<file path="src/rtl/ieee754_accumulator_pkg.sv">
// rtl/ieee754_accumulator_pkg.sv - shared float constants and accumulator FSM states
package ieee754_accumulator_pkg;

    localparam int FLT_W = 32;
    localparam int EXP_W = 8;
    localparam int MAN_W = 23;
    localparam int BIAS  = 127;

    localparam logic [FLT_W-1:0] FLT_NAN = 32'h7FC0_0000;

    typedef enum logic [1:0] {
        ST_ACCEPT = 2'd0,
        ST_ADD    = 2'd1,
        ST_CONV   = 2'd2,
        ST_EMIT   = 2'd3
    } state_t;

endpackage

</file>
<file path="src/rtl/ieee754_adder.sv">
// rtl/ieee754_adder.sv - combinational single-precision adder, RNE, flush-to-zero
//
// Ports:
//   i_a, i_b : float operands
//   o_y      : float sum
module ieee754_adder
    import ieee754_accumulator_pkg::*;
(
    input  logic [FLT_W-1:0] i_a,
    input  logic [FLT_W-1:0] i_b,
    output logic [FLT_W-1:0] o_y
);

    localparam int XW = MAN_W + 4;          // hidden bit + fraction + guard/round/sticky

    logic             w_a_s, w_b_s, w_big_s, w_sm_s;
    logic [EXP_W-1:0] w_a_e, w_b_e, w_big_e, w_sm_e, w_d;
    logic [MAN_W-1:0] w_a_m, w_b_m, w_big_m, w_sm_m;
    logic             w_a_nan, w_b_nan, w_a_inf, w_b_inf, w_a_zero, w_b_zero;
    logic [XW-1:0]    w_big_x, w_sm_x, w_sm_sh, w_diff, w_norm;
    logic [XW:0]      w_sum;
    logic [4:0]       w_lz;
    logic             w_found, w_lost, w_round_up;
    logic [9:0]       w_exp;
    logic [MAN_W+1:0] w_mant;
    logic [MAN_W-1:0] w_frac;

    always_comb begin
        w_a_s = i_a[FLT_W-1];
        w_a_e = i_a[FLT_W-2:MAN_W];
        w_a_m = i_a[MAN_W-1:0];
        w_b_s = i_b[FLT_W-1];
        w_b_e = i_b[FLT_W-2:MAN_W];
        w_b_m = i_b[MAN_W-1:0];

        w_a_nan  = (&w_a_e) && (|w_a_m);
        w_b_nan  = (&w_b_e) && (|w_b_m);
        w_a_inf  = (&w_a_e) && !(|w_a_m);
        w_b_inf  = (&w_b_e) && !(|w_b_m);
        // Zero and subnormal operands are both treated as zero.
        w_a_zero = !(|w_a_e);
        w_b_zero = !(|w_b_e);

        // Order operands by magnitude so the subtraction never goes negative.
        if (i_a[FLT_W-2:0] >= i_b[FLT_W-2:0]) begin
            w_big_s = w_a_s; w_big_e = w_a_e; w_big_m = w_a_m;
            w_sm_s  = w_b_s; w_sm_e  = w_b_e; w_sm_m  = w_b_m;
        end else begin
            w_big_s = w_b_s; w_big_e = w_b_e; w_big_m = w_b_m;
            w_sm_s  = w_a_s; w_sm_e  = w_a_e; w_sm_m  = w_a_m;
        end

        w_d     = w_big_e - w_sm_e;
        w_big_x = {1'b1, w_big_m, 3'b000};
        w_sm_x  = {1'b1, w_sm_m, 3'b000};

        // Alignment shift; every bit shifted out is folded into the sticky bit.
        if (w_d >= 8'(XW)) begin
            w_sm_sh = XW'(1);
            w_lost  = 1'b1;
        end else begin
            w_lost  = |(w_sm_x & ((XW'(1) << w_d) - XW'(1)));
            w_sm_sh = (w_sm_x >> w_d) | XW'(w_lost);
        end

        w_sum   = '0;
        w_diff  = '0;
        w_lz    = '0;
        w_found = 1'b0;
        if (w_big_s == w_sm_s) begin
            w_sum = {1'b0, w_big_x} + {1'b0, w_sm_sh};
            if (w_sum[XW]) begin
                w_norm = {w_sum[XW:2], w_sum[1] | w_sum[0]};
                w_exp  = {2'b00, w_big_e} + 10'd1;
            end else begin
                w_norm = w_sum[XW-1:0];
                w_exp  = {2'b00, w_big_e};
            end
        end else begin
            w_diff = w_big_x - w_sm_sh;
            for (int i = XW - 1; i >= 0; i--) begin
                if (!w_found && w_diff[i]) begin
                    w_lz    = 5'(XW - 1 - i);
                    w_found = 1'b1;
                end
            end
            w_norm = w_diff << w_lz;
            w_exp  = {2'b00, w_big_e} - {5'd0, w_lz};
        end

        // Round to nearest, ties to even on the 24-bit significand.
        w_round_up = w_norm[2] && (w_norm[1] || w_norm[0] || w_norm[3]);
        w_mant     = {1'b0, w_norm[XW-1:3]} + (MAN_W + 2)'(w_round_up);
        if (w_mant[MAN_W+1]) begin
            w_exp  = w_exp + 10'd1;
            w_frac = w_mant[MAN_W:1];
        end else begin
            w_frac = w_mant[MAN_W-1:0];
        end

        if (w_a_nan || w_b_nan || (w_a_inf && w_b_inf && (w_a_s != w_b_s))) begin
            o_y = FLT_NAN;
        end else if (w_a_inf) begin
            o_y = i_a;
        end else if (w_b_inf) begin
            o_y = i_b;
        end else if (w_a_zero && w_b_zero) begin
            o_y = '0;
        end else if (w_a_zero) begin
            o_y = i_b;
        end else if (w_b_zero) begin
            o_y = i_a;
        end else if ((w_big_s != w_sm_s) && !w_found) begin
            o_y = '0;                       // exact cancellation is +0
        end else if (w_exp[9] || (w_exp == 10'd0)) begin
            o_y = '0;                       // underflow flushes to +0
        end else if (w_exp >= 10'd255) begin
            o_y = {w_big_s, {EXP_W{1'b1}}, {MAN_W{1'b0}}};
        end else begin
            o_y = {w_big_s, w_exp[EXP_W-1:0], w_frac};
        end
    end

endmodule

</file>
<file path="src/rtl/ieee754_accumulator.sv">
// rtl/ieee754_accumulator.sv - float batch accumulator producing sum and count for a divider
//
// Ports:
//   clock, reset_n          : clock, asynchronous active-low reset
//   in_valid/in_ready       : element handshake, in_data element, in_last closes batch
//   out_valid/out_ready     : batch handshake towards the divider
//   out_sum, out_count      : batch sum and element count, both as floats
//   out_overflow            : count saturated during the batch
module ieee754_accumulator
    import ieee754_accumulator_pkg::*;
#(
    parameter int COUNT_W = 16
) (
    input  logic             clock,
    input  logic             reset_n,
    input  logic             in_valid,
    output logic             in_ready,
    input  logic [FLT_W-1:0] in_data,
    input  logic             in_last,
    output logic             out_valid,
    input  logic             out_ready,
    output logic [FLT_W-1:0] out_sum,
    output logic [FLT_W-1:0] out_count,
    output logic             out_overflow
);

    state_t             r_state;
    logic [FLT_W-1:0]   r_operand;
    logic               r_last;
    logic [FLT_W-1:0]   r_sum;
    logic [COUNT_W-1:0] r_count;
    logic               r_overflow;
    logic [FLT_W-1:0]   r_count_flt;

    logic [FLT_W-1:0]   w_add_y;
    logic [23:0]        w_cnt24;
    logic [23:0]        w_cnt_sh;
    logic [4:0]         w_msb;
    logic [FLT_W-1:0]   w_cnt_flt;

    ieee754_adder u_adder (
        .i_a (r_sum),
        .i_b (r_operand),
        .o_y (w_add_y)
    );

    // Count to float: the count fits in 24 bits, so the conversion is exact.
    always_comb begin
        w_cnt24 = 24'(r_count);
        w_msb   = '0;
        for (int i = 0; i < 24; i++) begin
            if (w_cnt24[i]) begin
                w_msb = 5'(i);
            end
        end
        w_cnt_sh = w_cnt24 << (5'd23 - w_msb);
        if (w_cnt24 == '0) begin
            w_cnt_flt = '0;
        end else begin
            w_cnt_flt = {1'b0, 8'(BIAS) + {3'b000, w_msb}, w_cnt_sh[MAN_W-1:0]};
        end
    end

    // reset_n gates in_ready so upstream sees no acceptance while held in reset.
    assign in_ready     = (r_state == ST_ACCEPT) && reset_n;
    assign out_valid    = (r_state == ST_EMIT);
    assign out_sum      = r_sum;
    assign out_count    = r_count_flt;
    assign out_overflow = r_overflow;

    always_ff @(posedge clock or negedge reset_n) begin
        if (!reset_n) begin
            r_state     <= ST_ACCEPT;
            r_operand   <= '0;
            r_last      <= 1'b0;
            r_sum       <= '0;
            r_count     <= '0;
            r_overflow  <= 1'b0;
            r_count_flt <= '0;
        end else begin
            case (r_state)
                ST_ACCEPT: begin
                    if (in_valid) begin
                        r_operand <= in_data;
                        r_last    <= in_last;
                        r_state   <= ST_ADD;
                    end
                end
                ST_ADD: begin
                    // The adder propagates NaN, so a NaN sum stays NaN.
                    r_sum <= w_add_y;
                    if (&r_count) begin
                        r_overflow <= 1'b1;
                    end else begin
                        r_count <= r_count + COUNT_W'(1);
                    end
                    r_state <= r_last ? ST_CONV : ST_ACCEPT;
                end
                ST_CONV: begin
                    r_count_flt <= w_cnt_flt;
                    r_state     <= ST_EMIT;
                end
                ST_EMIT: begin
                    if (out_ready) begin
                        r_sum       <= '0;
                        r_count     <= '0;
                        r_overflow  <= 1'b0;
                        r_count_flt <= '0;
                        r_state     <= ST_ACCEPT;
                    end
                end
                default: r_state <= ST_ACCEPT;
            endcase
        end
    end

endmodule

</file>
<file path="config.mk">
export PLATFORM = asap7
export DESIGN_NAME = ieee754_accumulator
export DESIGN_NICKNAME = d
export VERILOG_FILES = /design/src/rtl/ieee754_accumulator_pkg.sv /design/src/rtl/ieee754_adder.sv /design/src/rtl/ieee754_accumulator.sv
export SDC_FILE = /design/constraint.sdc
export NUM_CORES = 1
export LEC_CHECK = 0
export BUFFER_PORTS_ARGS = -buffer_cell BUFx2_ASAP7_75t_R
export CELL_PAD_IN_SITES_DETAIL_PLACEMENT = 1
export CELL_PAD_IN_SITES_GLOBAL_PLACEMENT = 1
export CORE_MARGIN = 1
export CORE_UTILIZATION = 46
export CORNER = TC
export DETAILED_ROUTE_END_ITERATION = 8
export HOLD_SLACK_MARGIN = 5.0
export PLACE_DENSITY = 0.89
export SLEW_MARGIN = 20
export SYNTH_ARGS = -nofsm -noshare
export SYNTH_HDL_FRONTEND = slang
export SYNTH_SLANG_ARGS = --single-unit
</file>
<file path="constraint.sdc">
# times in ps, capacitances in fF
create_clock -name clock -period 1740 [get_ports clock]
set_input_delay 0 -clock clock [delete_from_list [all_inputs] [get_ports clock]]
set_output_delay 0 -clock clock [all_outputs]
set_load 0.5 [all_outputs]
</file>
# Word level (Yosys, flattened, before mapping)
# Cells that the tools add are included.
# word_totals
memories	0
inputBits	37
mem_bits_rw	0
mem_bits_ro	0
latchBits	0
out_inout_bits	67
word_cells	263
reg_bits	116
# classes
muxes	132
magnitude_cmp	3
n_reduce_logical	91
n_shift	4
n_eq_ne	12
n_div	0
n_addsub	11
multipliers	0
n_bitwise	3
# op_table
operator	n
$mux W32	9
$pmux W32 S2	2
$mux W5	25
$mux W27	3
$mux W23	3
$mux W31	2
$mux W1	60
$reduce_or A23 Y1	2
$logic_and A1 B1 Y1	36
$mux W16	2
$mux W4	8
$pmux W16 S2	1
$ge A31 B31 Y1	1
$logic_not A1 Y1	31
$mux W10	3
$add A27 B27 Y28	1
$and A27 B27 Y27	1
$or A27 B1 Y27	1
$reduce_or A27 Y1	1
$shl A1 B8 Y27 const A	1
$shl A27 B5 Y27	1
$shr A27 B8 Y27	1
$sub A27 B1 Y27 const B	1
$sub A27 B27 Y27	1
36 further kinds	59

# Logic depth before layout (Yosys ltp)
# Gate-level depths: netlist of run 1.
# logic_depth
word_depth	134
ltp_mapped	62
mapped_depth_nobuf	55

# Hierarchy
# From an unflattened synthesis of run 1, not the netlist that was laid out.
# hier_totals
cells_unflattened	2546
area_unflattened_um2	296.980
# modules_own_cells
mod	cells_each	seq_area_each_um2	n_inst	area_per_inst_um2
ieee754_adder	1957	0.000	1	214.545
ieee754_accumulator	589	39.803	1	82.435

# Least setup slack after synthesis of run 1
# No wires, ideal clock.
# synth_timing
kind	flip-flop to flip-flop
from	register r_sum[28] (netlist: out_sum[28])
to	register r_sum[16] (netlist: out_sum[16])
n_path_buf	6
setup_time_ps	21.7
required_ps	1718.3
t_arrival_ps	1738.4
period_less_slack_ps	1760.1
path_slack_ps	-20.1
path_stages_with_launch	60
cell_sequence	DFFASRHQNx1 > XNOR2x2 > AND4x1 > AND4x2 > AND2x2 > OA21x2 > OR4x1 > BUFx4f > BUFx6f > AOI21x1 > BUFx2 > OA211x2 > AO221x1 > AOI221x1 > AO32x1 > OR3x1 > AND2x2 > FAx1 > (+24 left out) > MAJx2 > OA211x2 > OAI21x1 > BUFx2 > AO21x1 > AND2x2 > AOI221x1 > OR5x1 > OR5x1 > BUFx3 > OR4x1 > OR5x1 > XOR2x2 > OR5x1 > AND4x2 > BUFx6f > AO32x1 > AO32x1
# synth_between
elab_chain_len	134
word_cells_on_any_way	196
cone_classes	add/sub (8); order compare (3); eq/ne (4); shift (3); mux (104); bitwise (3); reduce/logical (71)
# synth_lines
element	line_no	rtl
start: declaration	ieee754_accumulator.sv:30	logic [FLT_W-1:0] r_sum;
start signal: assignment	ieee754_accumulator.sv:91	r_sum <= w_add_y;
$ge A31 B31 Y1	ieee754_adder.sv:45	if (i_a[FLT_W-2:0] >= i_b[FLT_W-2:0]) begin
$mux W8	ieee754_adder.sv:45	
$sub A8 B8 Y8	ieee754_adder.sv:53	w_d = w_big_e - w_sm_e;
$shl A1 B8 Y27	ieee754_adder.sv:62	w_lost = |(w_sm_x & ((XW'(1) << w_d) - XW'(1)));
$sub A27 B1 Y27	ieee754_adder.sv:62	
$and A27 B27 Y27	ieee754_adder.sv:62	
$reduce_or A27 Y1	ieee754_adder.sv:62	
$or A27 B1 Y27	ieee754_adder.sv:63	w_sm_sh = (w_sm_x >> w_d) | XW'(w_lost);
(+118 left out)	--	
$mux W32	ieee754_adder.sv:113	end else if ((w_big_s != w_sm_s) && !w_found) begin
$mux W32	ieee754_adder.sv:111	end else if (w_b_zero) begin
$mux W32	ieee754_adder.sv:109	end else if (w_a_zero) begin
$mux W32	ieee754_adder.sv:107	end else if (w_a_zero && w_b_zero) begin
$mux W32	ieee754_adder.sv:105	end else if (w_b_inf) begin
$mux W32	ieee754_adder.sv:103	end else if (w_a_inf) begin
$mux W32	ieee754_adder.sv:101	if (w_a_nan || w_b_nan || (w_a_inf && w_b_inf && (w_a_s != w_b_s))) begin
$pmux W32 S2	ieee754_accumulator.sv:81	case (r_state)
# Several ways; a longest one is shown, not always the timed one. The select of a mux whose other input is x is not followed.
# A chain may end at the register's enable or synchronous reset.

# Worst setup path after layout of run 1
# layout_timing
from	register r_sum[28] (netlist: out_sum[28])
to	register r_sum[26] (netlist: out_sum[26])
# The elaborated chain is that of the path after synthesis.

==> results of run 1 <==
[worst max-delay path by stage]
stage / start / end / depth (start not counted)
2_1_floorplan: out_sum[28]$_DFFE_PN0P_ / out_sum[16]$_DFFE_PN0P_ / 59
3_3_place_gp: r_operand[20]$_DFFE_PN0P_ / out_sum[12]$_DFFE_PN0P_ / 58
3_5_place_dp: out_sum[27]$_DFFE_PN0P_ / out_sum[10]$_DFFE_PN0P_ / 58
4_1_cts: r_operand[22]$_DFFE_PN0P_ / out_sum[27]$_DFFE_PN0P_ / 57
5_1_grt: out_sum[20]$_DFFE_PN0P_ / out_sum[27]$_DFFE_PN0P_ / 56
6_report: out_sum[28]$_DFFE_PN0P_ / out_sum[26]$_DFFE_PN0P_ / 60
[kinds of logic (layout without fill, tap and decap cells)]
logic type	Yosys count	after routing	share of synthesized area, %
DFF	105	105	13.6
and+or+nand+nor	918	922	30.0
buffers and inverters	392	674	8.60
adders and majority gates	49	49	2.56
AOI/OAI and AO/OA	867	868	38.2
other	2	114	0.0298
xor gates and xnor gates	129	129	7.07
[synth_stat cells (31+ instances only)]
library cell    n  area (µm²)
OA31x2         41        8.97
AOI21x1        51        5.95
AND2x2        172        15.0
OR3x1          88        7.70
AO21x1        212        18.5
MAJx2          34        4.46
OR4x1          63        6.43
BUFx2         180        13.1
AO32x1         71        8.28
XNOR2x2        95        15.2
NAND2x1       138        12.1
XOR2x2         31        4.97
OAI21x1        50        5.83
NOR2x1         95        8.31
AO221x1        58        8.46
OA211x2        79        9.21
AOI211x1       33        5.77
OR5x1          34        3.97
AND3x1         85        7.44
INVx1         166        7.26
OR2x2          62        5.42
DFFASRHQNx1   105        39.8
OA21x2        113        11.5
AND4x1        104        10.6
[worst reg2reg max path: cells and delay by family (launching register included)]
family	cells	stage delay (ps)
and+or+nand+nor	14	507
adders and majority gates	17	448
buffers and inverters	15	357
AOI/OAI and AO/OA	12	342
DFF	1	76
xor gates and xnor gates	2	63
[registers in the layout, summed over array words and instances, names as in the netlist]
name	cells
r_last	1
r_operand	32
out_sum	32
r_state	2
out_overflow	1
out_count	21
r_count	16
[cell type report]
type                            instances  area (µm²)
Tap cell                              233        6.79
Sequential cell                       105        39.8
Tie cell                              114        4.99
Clock buffer                           12        2.03
Timing Repair Buffer                  490        42.5
Inverter                              168        7.48
Fill cell                            4412         300
Clock inverter                          4       0.612
Multi-Input combinational cell       1968         229
[routing by layer]
| metal | part of all wire, % | routed length [µm] |
|---|---|---|
| M6 | 0.20 | 25 |
| M4 | 18 | 2250 |
| M2 | 26 | 3360 |
| M7 | 0.12 | 15 |
| M3 | 49 | 6200 |
| M5 | 6.9 | 882 |
[stage by stage]
stage | util, % | hold slack [ps] | area, µm² | setup slack, ps | setup TNS (ps)
after floorplan | - | -21.2 | 298 | 0.523 | 0
after global placement | 49.6 | 24.5 | 314 | 3.73 | 0
final | 52.7 | 10.4 | 334 | -60.2 | -1441
after global routing | 52.7 | 9.76 | 334 | -88.0 | -2347
after detailed placement | 49.6 | 24.9 | 314 | -37.6 | -903
after CTS | 52.2 | 5.17 | 330 | -3.59 | -30.9
[timing repair]
| item | in CTS | in global routing |
|---|---|---|
| gates resized for setup | 34 | 14 |
| pin swaps | 18 | 25 |
| setup buffers | 43 | 19 |
| cloned | 9 | 0 |
| endpoints found under the setup margin | 30 | 32 |
| endpoints found under the hold margin | 86 | 25 |
| hold buffers | 106 | 3 |
==> metrics.yaml, run 1 <==
busiest_layer: "M3"
die_w_um: 27.3
slew_viol_final: 0
drv_cap: 0
cts_root_buffer: "BUFx8"
nets: 2908
row_count: 93
period_needed_ps: 1800
reg2reg_slack_ps: -60
fin_skew_ps: 5.40
use_m2_pct: 38.0
synth_cell_types: 55
worstPathArrival_ps: 1854
final_common_cell: "BUFx3"
rr_endpoint: "out_sum[26]$_DFFE_PN0P_"
htreeDepth: 3
cp.required_ps: 1794
ios: 104
stdcell_count: 3094
postSynthCellCount: 2462
grt_overflow: 0
yosysWarnings: 1
synthFlopType: "DFFASRHQNx1"
numClockSinks: 105
end_kind: "flip-flop"
crit_type: "reg -> reg"
clk_pin_slew_ps: 23
first_global_vias: 27100
path_buf_inv: 15
drc: 0
r2r-start: "out_sum[28]$_DFFE_PN0P_"
hold-path-cell-count: 5
m4_usage_pct: 6.96
worst_pin_slew_ps: 244
gp_congestion: 0.667
hold_viol: 0
grt_pass1_wl_um: 17000
grt_max_degree: 67
dr.pass1.iters: 6
die_y_um: 27.3
core_um2: 633
finalCritPeriodShare_pct: 103
slew_headroom_pct: 23.7
fmax_ghz: 0.556
holdPathEnd: "r_operand[0]$_DFFE_PN0P_"
critical_path.top_delay_family: "simple AND/OR/NAND/NOR gates"
drtIter0Drc: 1011
layout_common_cells: "BUFx3 (247), AO21x1 (210), BUFx2 (204)"
min_from: "in_data[0]"
cts_inserted_buffers: 9
cp_max_fo: 7
r2r_cells: 60
setup_ws_ps: -60.2
wirelength_um: 12700
num_vias: 31700
setup_viol: 31
routedWlPerCell_um: 4.11
ys_seq_area_share_pct: 13.6
async_reset_ff_share_pct: 100
dp_hpwl_um: 8300
dp.cells: 2895
status: "complete, but fails checks"
ys_seq_elements: 105
hold_class: "in -> reg"
io_buffers: 94
cp_common_cell: "FAx1"
slowest_stage: "DFFASRHQNx1"
n_antenna_cell: 0
max_stage_delay_ps: 76
rsz0062_at_grt: "true"
drive_above_1_share_pct: 43.1
m3_usage_pct: 39.2
start_kind: "flip-flop"
failed_checks: "negative setup slack"
clockBufferDepth: 2
ant_nets: 0
grt.total_usage_pct: 18.6
start_util_pct: 46.3
clk_latency_ps: 61
synth.avg_cell_area_um2: 0.119
syn_to_final_growth_pct: 13.7
dieArea_um2: 743
netlist_area_um2: 293
viasPerCell: 10.2
cts_tree: "done"
Power of run 1 is left out: the tool's default activity adds up to more than one toggle a clock period on the data nets, which glitch-free logic cannot reach.
==> inputs of run 2 (changes only) <==
Settings changed: CORE_UTILIZATION 46 to 45, PLACE_DENSITY 0.89 to 0.88, SLEW_MARGIN 20 to 15, SYNTH_HIERARCHICAL from default to 1, SYNTH_MINIMUM_KEEP_SIZE from default to 0.
==> metrics.yaml, run 2 <==
synth.avg_cell_area_um2: 0.117
dr.pass1.iters: 5
rsz0062_at_grt: "true"
dp_hpwl_um: 8230
syn_to_final_growth_pct: 14.2
stdcell_count: 3211
ios: 104
wirelength_um: 12800
hold_ws_ps: -0.487
dieArea_um2: 767
fmax_ghz: 0.548
dp.cells: 3039
routedWlPerCell_um: 3.98
htreeDepth: 3
yosysWarnings: 33
slew_headroom_pct: 13.7
grt_overflow: 0
ant_nets: 0
n_antenna_cell: 0
cts_root_buffer: "BUFx8"
ys_seq_area_share_pct: 13.4
slew_viol_final: 0
failed_checks: "negative hold slack, negative setup slack"
yosysMostFrequentCell: "AO21x1"
final_common_cell: "BUFx3"
startpoint: "r_operand[22]$_DFFE_PN0P_"
drtIter0Drc: 1104
row_count: 94
slowest_stage: "DFFASRHQNx1"
core_um2: 651
drive_above_1_share_pct: 43.3
start_util_pct: 45.6
synthFlopType: "DFFASRHQNx1"
async_reset_ff_share_pct: 100
ys_seq_elements: 105
die_w_um: 27.7
clk_pin_slew_ps: 25
fin_skew_ps: 5.30
reg2reg_slack_ps: -83
r2r_cells: 62
nets: 3023
cts_tree: "done"
synth_common_cells: "AO21x1 (239), INVx1 (219), BUFx2 (160)"
clockBufferDepth: 2
finalCritPeriodShare_pct: 105
synth_top_area_cell: "DFFASRHQNx1"
num-fill-cells: 4707
crit_type: "reg -> reg"
synth_area_leaders: "DFFASRHQNx1 (13%), AO21x1 (7.0%), OA211x2 (5.6%)"
die_y_um: 27.7
grt_max_degree: 67
multiInputGateArea_um2: 231
period_needed_ps: 1823
cp_max_fo: 6
wl_m4_um: 2350
num_vias: 32800
cp_common_cell: "FAx1"
netlist_area_um2: 297
wl_m3_um: 6330
start_kind: "flip-flop"
clk_latency_ps: 61
worst_pin_slew_ps: 276
viasPerCell: 10.2
numClockSinks: 105
status: "complete, but fails checks"
ff_latch_area_um2: 39.8
yosysTopAreaCellShare_pct: 13.4
max_stage_delay_ps: 72
worstPathArrival_ps: 1875
synth_cell_types: 58
fin_tns_setup_ps: -2015
cp.required_ps: 1791
end_kind: "flip-flop"
io_buffers: 94
gp_congestion: 0.679
drv_cap: 0
cts_inserted_buffers: 9
r2r-start: "r_operand[22]$_DFFE_PN0P_"
hold_viol: 1
layout_common_cells: "BUFx3 (286), AO21x1 (237), INVx1 (211)"
grt_pass1_wl_um: 16800
postSynthCellCount: 2546
wl_m2_um: 3290
setup_viol: 31
grt.total_usage_pct: 17.4
drc: 0
hold_class: "in -> async"
setup_ws_ps: -83.4
first_global_vias: 27700
pre_cts_slack_ps: -15.4
top_layer: "M7"
-- run 2: cell count changes after synthesis, moves of 16 or more --
cell	before	now
AND4x1	104	63
AO21x1	212	239
AO221x1	58	76
AO22x1	20	36
AOI21x1	51	76
BUFx2	180	160
INVx1	166	219
NOR2x1	95	117
OA211x2	79	143
OA31x2	41	18
OR2x2	62	42
OR5x1	34	16
XNOR2x2	95	79
-- run 2: per-stage QoR --
step,area [µm²],utilization [%]
finish,339,52.1
global route,339,52.1
CTS,335,51.5
detailed placement,322,49.4
global placement,322,49.4
floorplan,302,-
-- run 2: worst max-delay path: cells and delay by family, from the launching register on --
family / cells / cell delay, ps
AOI/OAI and AO/OA: 20 / 624
xor gates and xnor gates: 2 / 76
buffers and inverters: 13 / 264
and+or+nand+nor: 14 / 419
DFF: 1 / 72
adders and majority gates: 13 / 343
-- run 2: cell type report --
type                            instances  area share, %
Clock buffer                            9          0.464
Clock inverter                          6          0.327
Inverter                              222           2.92
Multi-Input combinational cell       2003           68.0
Sequential cell                       105           11.7
Tap cell                              236           2.03
Tie cell                              114           1.47
Timing Repair Buffer                  516           13.0
-- run 2: path summary, 6_finish.rpt --
check,endpoint
max,out_sum[11]$_DFFE_PN0P_
min,out_count[23]$_DFFE_PN0P_
max reg2reg,out_sum[11]$_DFFE_PN0P_
min reg2reg,out_count[29]$_DFFE_PN0P_
max in group asynchronous,r_operand[8]$_DFFE_PN0P_
min in group clock,r_operand[0]$_DFFE_PN0P_
-- run 2: repair_timing --
| action | CTS | global route |
|---|---|---|
| endpoints found under the setup margin | 23 | 31 |
| endpoints found under the hold margin | 81 | 0 |
| hold buffers | 108 | 0 |
| resized for setup | 24 | 22 |
| setup buffers | 19 | 24 |
| cloned | 4 | 2 |
| pin swaps | 13 | 17 |
-- run 2: cells by family after synthesis --
group                    synth area share (%)
AND/OR/NAND/NOR                          26.7
buffers and inverters                    9.31
flip-flops                               13.4
XOR/XNOR                                 5.70
other                                  0.0295
AO/OA/AOI/OAI                            41.9
adder cells (fa/ha/maj)                  2.98
-- run 2: per-layer routing --
metal  up-vias  global-route usage [%]
M5          41                    4.95
M3        4613                    37.2
M1       10200                       -
M4         839                    6.31
M7           -                   0.131
M6          10                   0.121
M2       17000                    35.8
Power of run 2 is left out for the same reason.
==> inputs of run 3 (changes only) <==
Settings changed: BUFFER_PORTS_ARGS -buffer_cell BUFx2_ASAP7_75t_R to -buffer_cell BUFx3_ASAP7_75t_R, SETUP_SLACK_MARGIN from default to 10.0.
==> metrics.yaml, run 3 (synthesis results as in run 2) <==
ios: 104
slew_headroom_pct: 16.1
final_common_cell: "BUFx3"
syn_to_final_growth_pct: 14.6
setup_viol: 30
cp_common_cell: "FAx1"
failed_checks: "negative setup slack"
hold_class: "in -> reg"
start_kind: "flip-flop"
row_count: 94
cp.required_ps: 1793
grt_max_degree: 67
numClockSinks: 105
core_um2: 651
final_core_util_pct: 52.3
m4_usage_pct: 5.99
period_needed_ps: 1793
die_w_um: 27.7
end_kind: "flip-flop"
reg2reg_slack_ps: -53
cts_inserted_buffers: 9
cts_root_buffer: "BUFx8"
rsz0062_at_grt: "true"
dieArea_um2: 767
dr.pass1.iters: 6
drc: 0
slowest_stage: "DFFASRHQNx1"
nets: 3017
setup_ws_ps: -53.3
clk_latency_ps: 62
n_antenna_cell: 0
htreeDepth: 3
max_stage_delay_ps: 72
clockBufferDepth: 2
grt_overflow: 0
wirelength_um: 12800
num_vias: 32500
r2r_cells: 62
drive_above_1_share_pct: 43.3
viasPerCell: 10.1
layout_common_cells: "BUFx3 (372), AO21x1 (236), INVx1 (211)"
drtIter0Drc: 1157
hold-path-cell-count: 5
fmax_ghz: 0.558
crit_type: "reg -> reg"
cp_max_fo: 10
start_util_pct: 45.6
worstPathArrival_ps: 1847
grt_pass1_wl_um: 16700
grt.total_usage_pct: 17.3
drv_cap: 0
die_y_um: 27.7
finalCritPeriodShare_pct: 103
status: "complete, but fails checks"
clk_pin_slew_ps: 23
holdPathEnd: "r_operand[3]$_DFFE_PN0P_"
routedWlPerCell_um: 3.99
min_from: "in_data[3]"
worst_pin_slew_ps: 269
fin_tns_setup_ps: -1170
use_m2_pct: 36.6
ant_nets: 0
placed_cell_area_um2: 324
io_buffers: 94
fin_skew_ps: 5.41
num-fill-cells: 4740
cts_tree: "done"
first_global_vias: 27200
rr_endpoint: "out_sum[11]$_DFFE_PN0P_"
gp_congestion: 0.671
m3_usage_pct: 36.8
dp_hpwl_um: 8150
r2r-start: "r_operand[22]$_DFFE_PN0P_"
slew_viol_final: 0
busiest_layer: "M3"
finalInstanceArea_um2: 340
hold_viol: 0
-- run 3: what timing repair did --
action / 4_1_cts / 5_1_grt
gates resized for setup: 22 / 23
endpoints found under the hold margin: 98 / 7
cloned: 1 / 1
hold buffers: 109 / 2
pin swaps: 21 / 42
endpoints found under the setup margin: 23 / 31
setup buffers: 6 / 21
-- run 3: metal layers --
metal  routed length (µm)  share of wire (%)  vias to the layer above
M1                      -                  -                    10200
M2                   3390                 26                    17000
M3                   6300                 49                     4446
M4                   2330                 18                      835
M5                    766                6.0                       32
M6                     15               0.12                        0
M7                      0                  0                        -
-- run 3: layout make-up --
type | count | area, µm² | share of cell area (%)
clock inverter | 5 | 0.962 | 0.283
inverter | 222 | 9.90 | 2.91
clock buffer | 10 | 1.75 | 0.514
timing repair buffer | 512 | 45.4 | 13.3
tap | 236 | 6.88 | 2.02
sequential | 105 | 39.8 | 11.7
multi-input combinational | 2001 | 231 | 67.8
tie | 114 | 4.99 | 1.47
-- run 3: how the worst max path moves through the flow --
stage / start / end / slack, ps / cells past startpoint
2_1_floorplan: r_operand[22]$_DFFE_PN0P_ / out_sum[3]$_DFFE_PN0P_ / 6 / 65
3_3_place_gp: r_operand[22]$_DFFE_PN0P_ / out_sum[13]$_DFFE_PN0P_ / 21 / 61
3_5_place_dp: r_operand[22]$_DFFE_PN0P_ / out_sum[13]$_DFFE_PN0P_ / -10 / 61
4_1_cts: r_operand[22]$_DFFE_PN0P_ / out_sum[12]$_DFFE_PN0P_ / 1 / 62
5_1_grt: r_operand[22]$_DFFE_PN0P_ / out_sum[3]$_DFFE_PN0P_ / -80 / 62
6_report: r_operand[22]$_DFFE_PN0P_ / out_sum[11]$_DFFE_PN0P_ / -53 / 62
-- run 3: stage by stage --
stage / hold slack, ps / instances / setup slack (ps)
after floorplan: -21.2 / 2658 / 5.72
after global placement: 16.6 / 3048 / 21.2
after detailed placement: 17.2 / 3048 / -10.2
after CTS: 6.98 / 3179 / 1.41
after global routing: 6.87 / 3205 / -80.2
final: 8.87 / 3205 / -53.3
-- run 3: critical path, delay by kind of cell (launching register included) --
kind	cells	cell delay (ps)
AOI/OAI and AO/OA	23	713
xor gates and xnor gates	2	69
buffers and inverters	14	293
DFF	1	72
adders and majority gates	13	341
and+or+nand+nor	10	280
Power of run 3 is left out for the same reason.
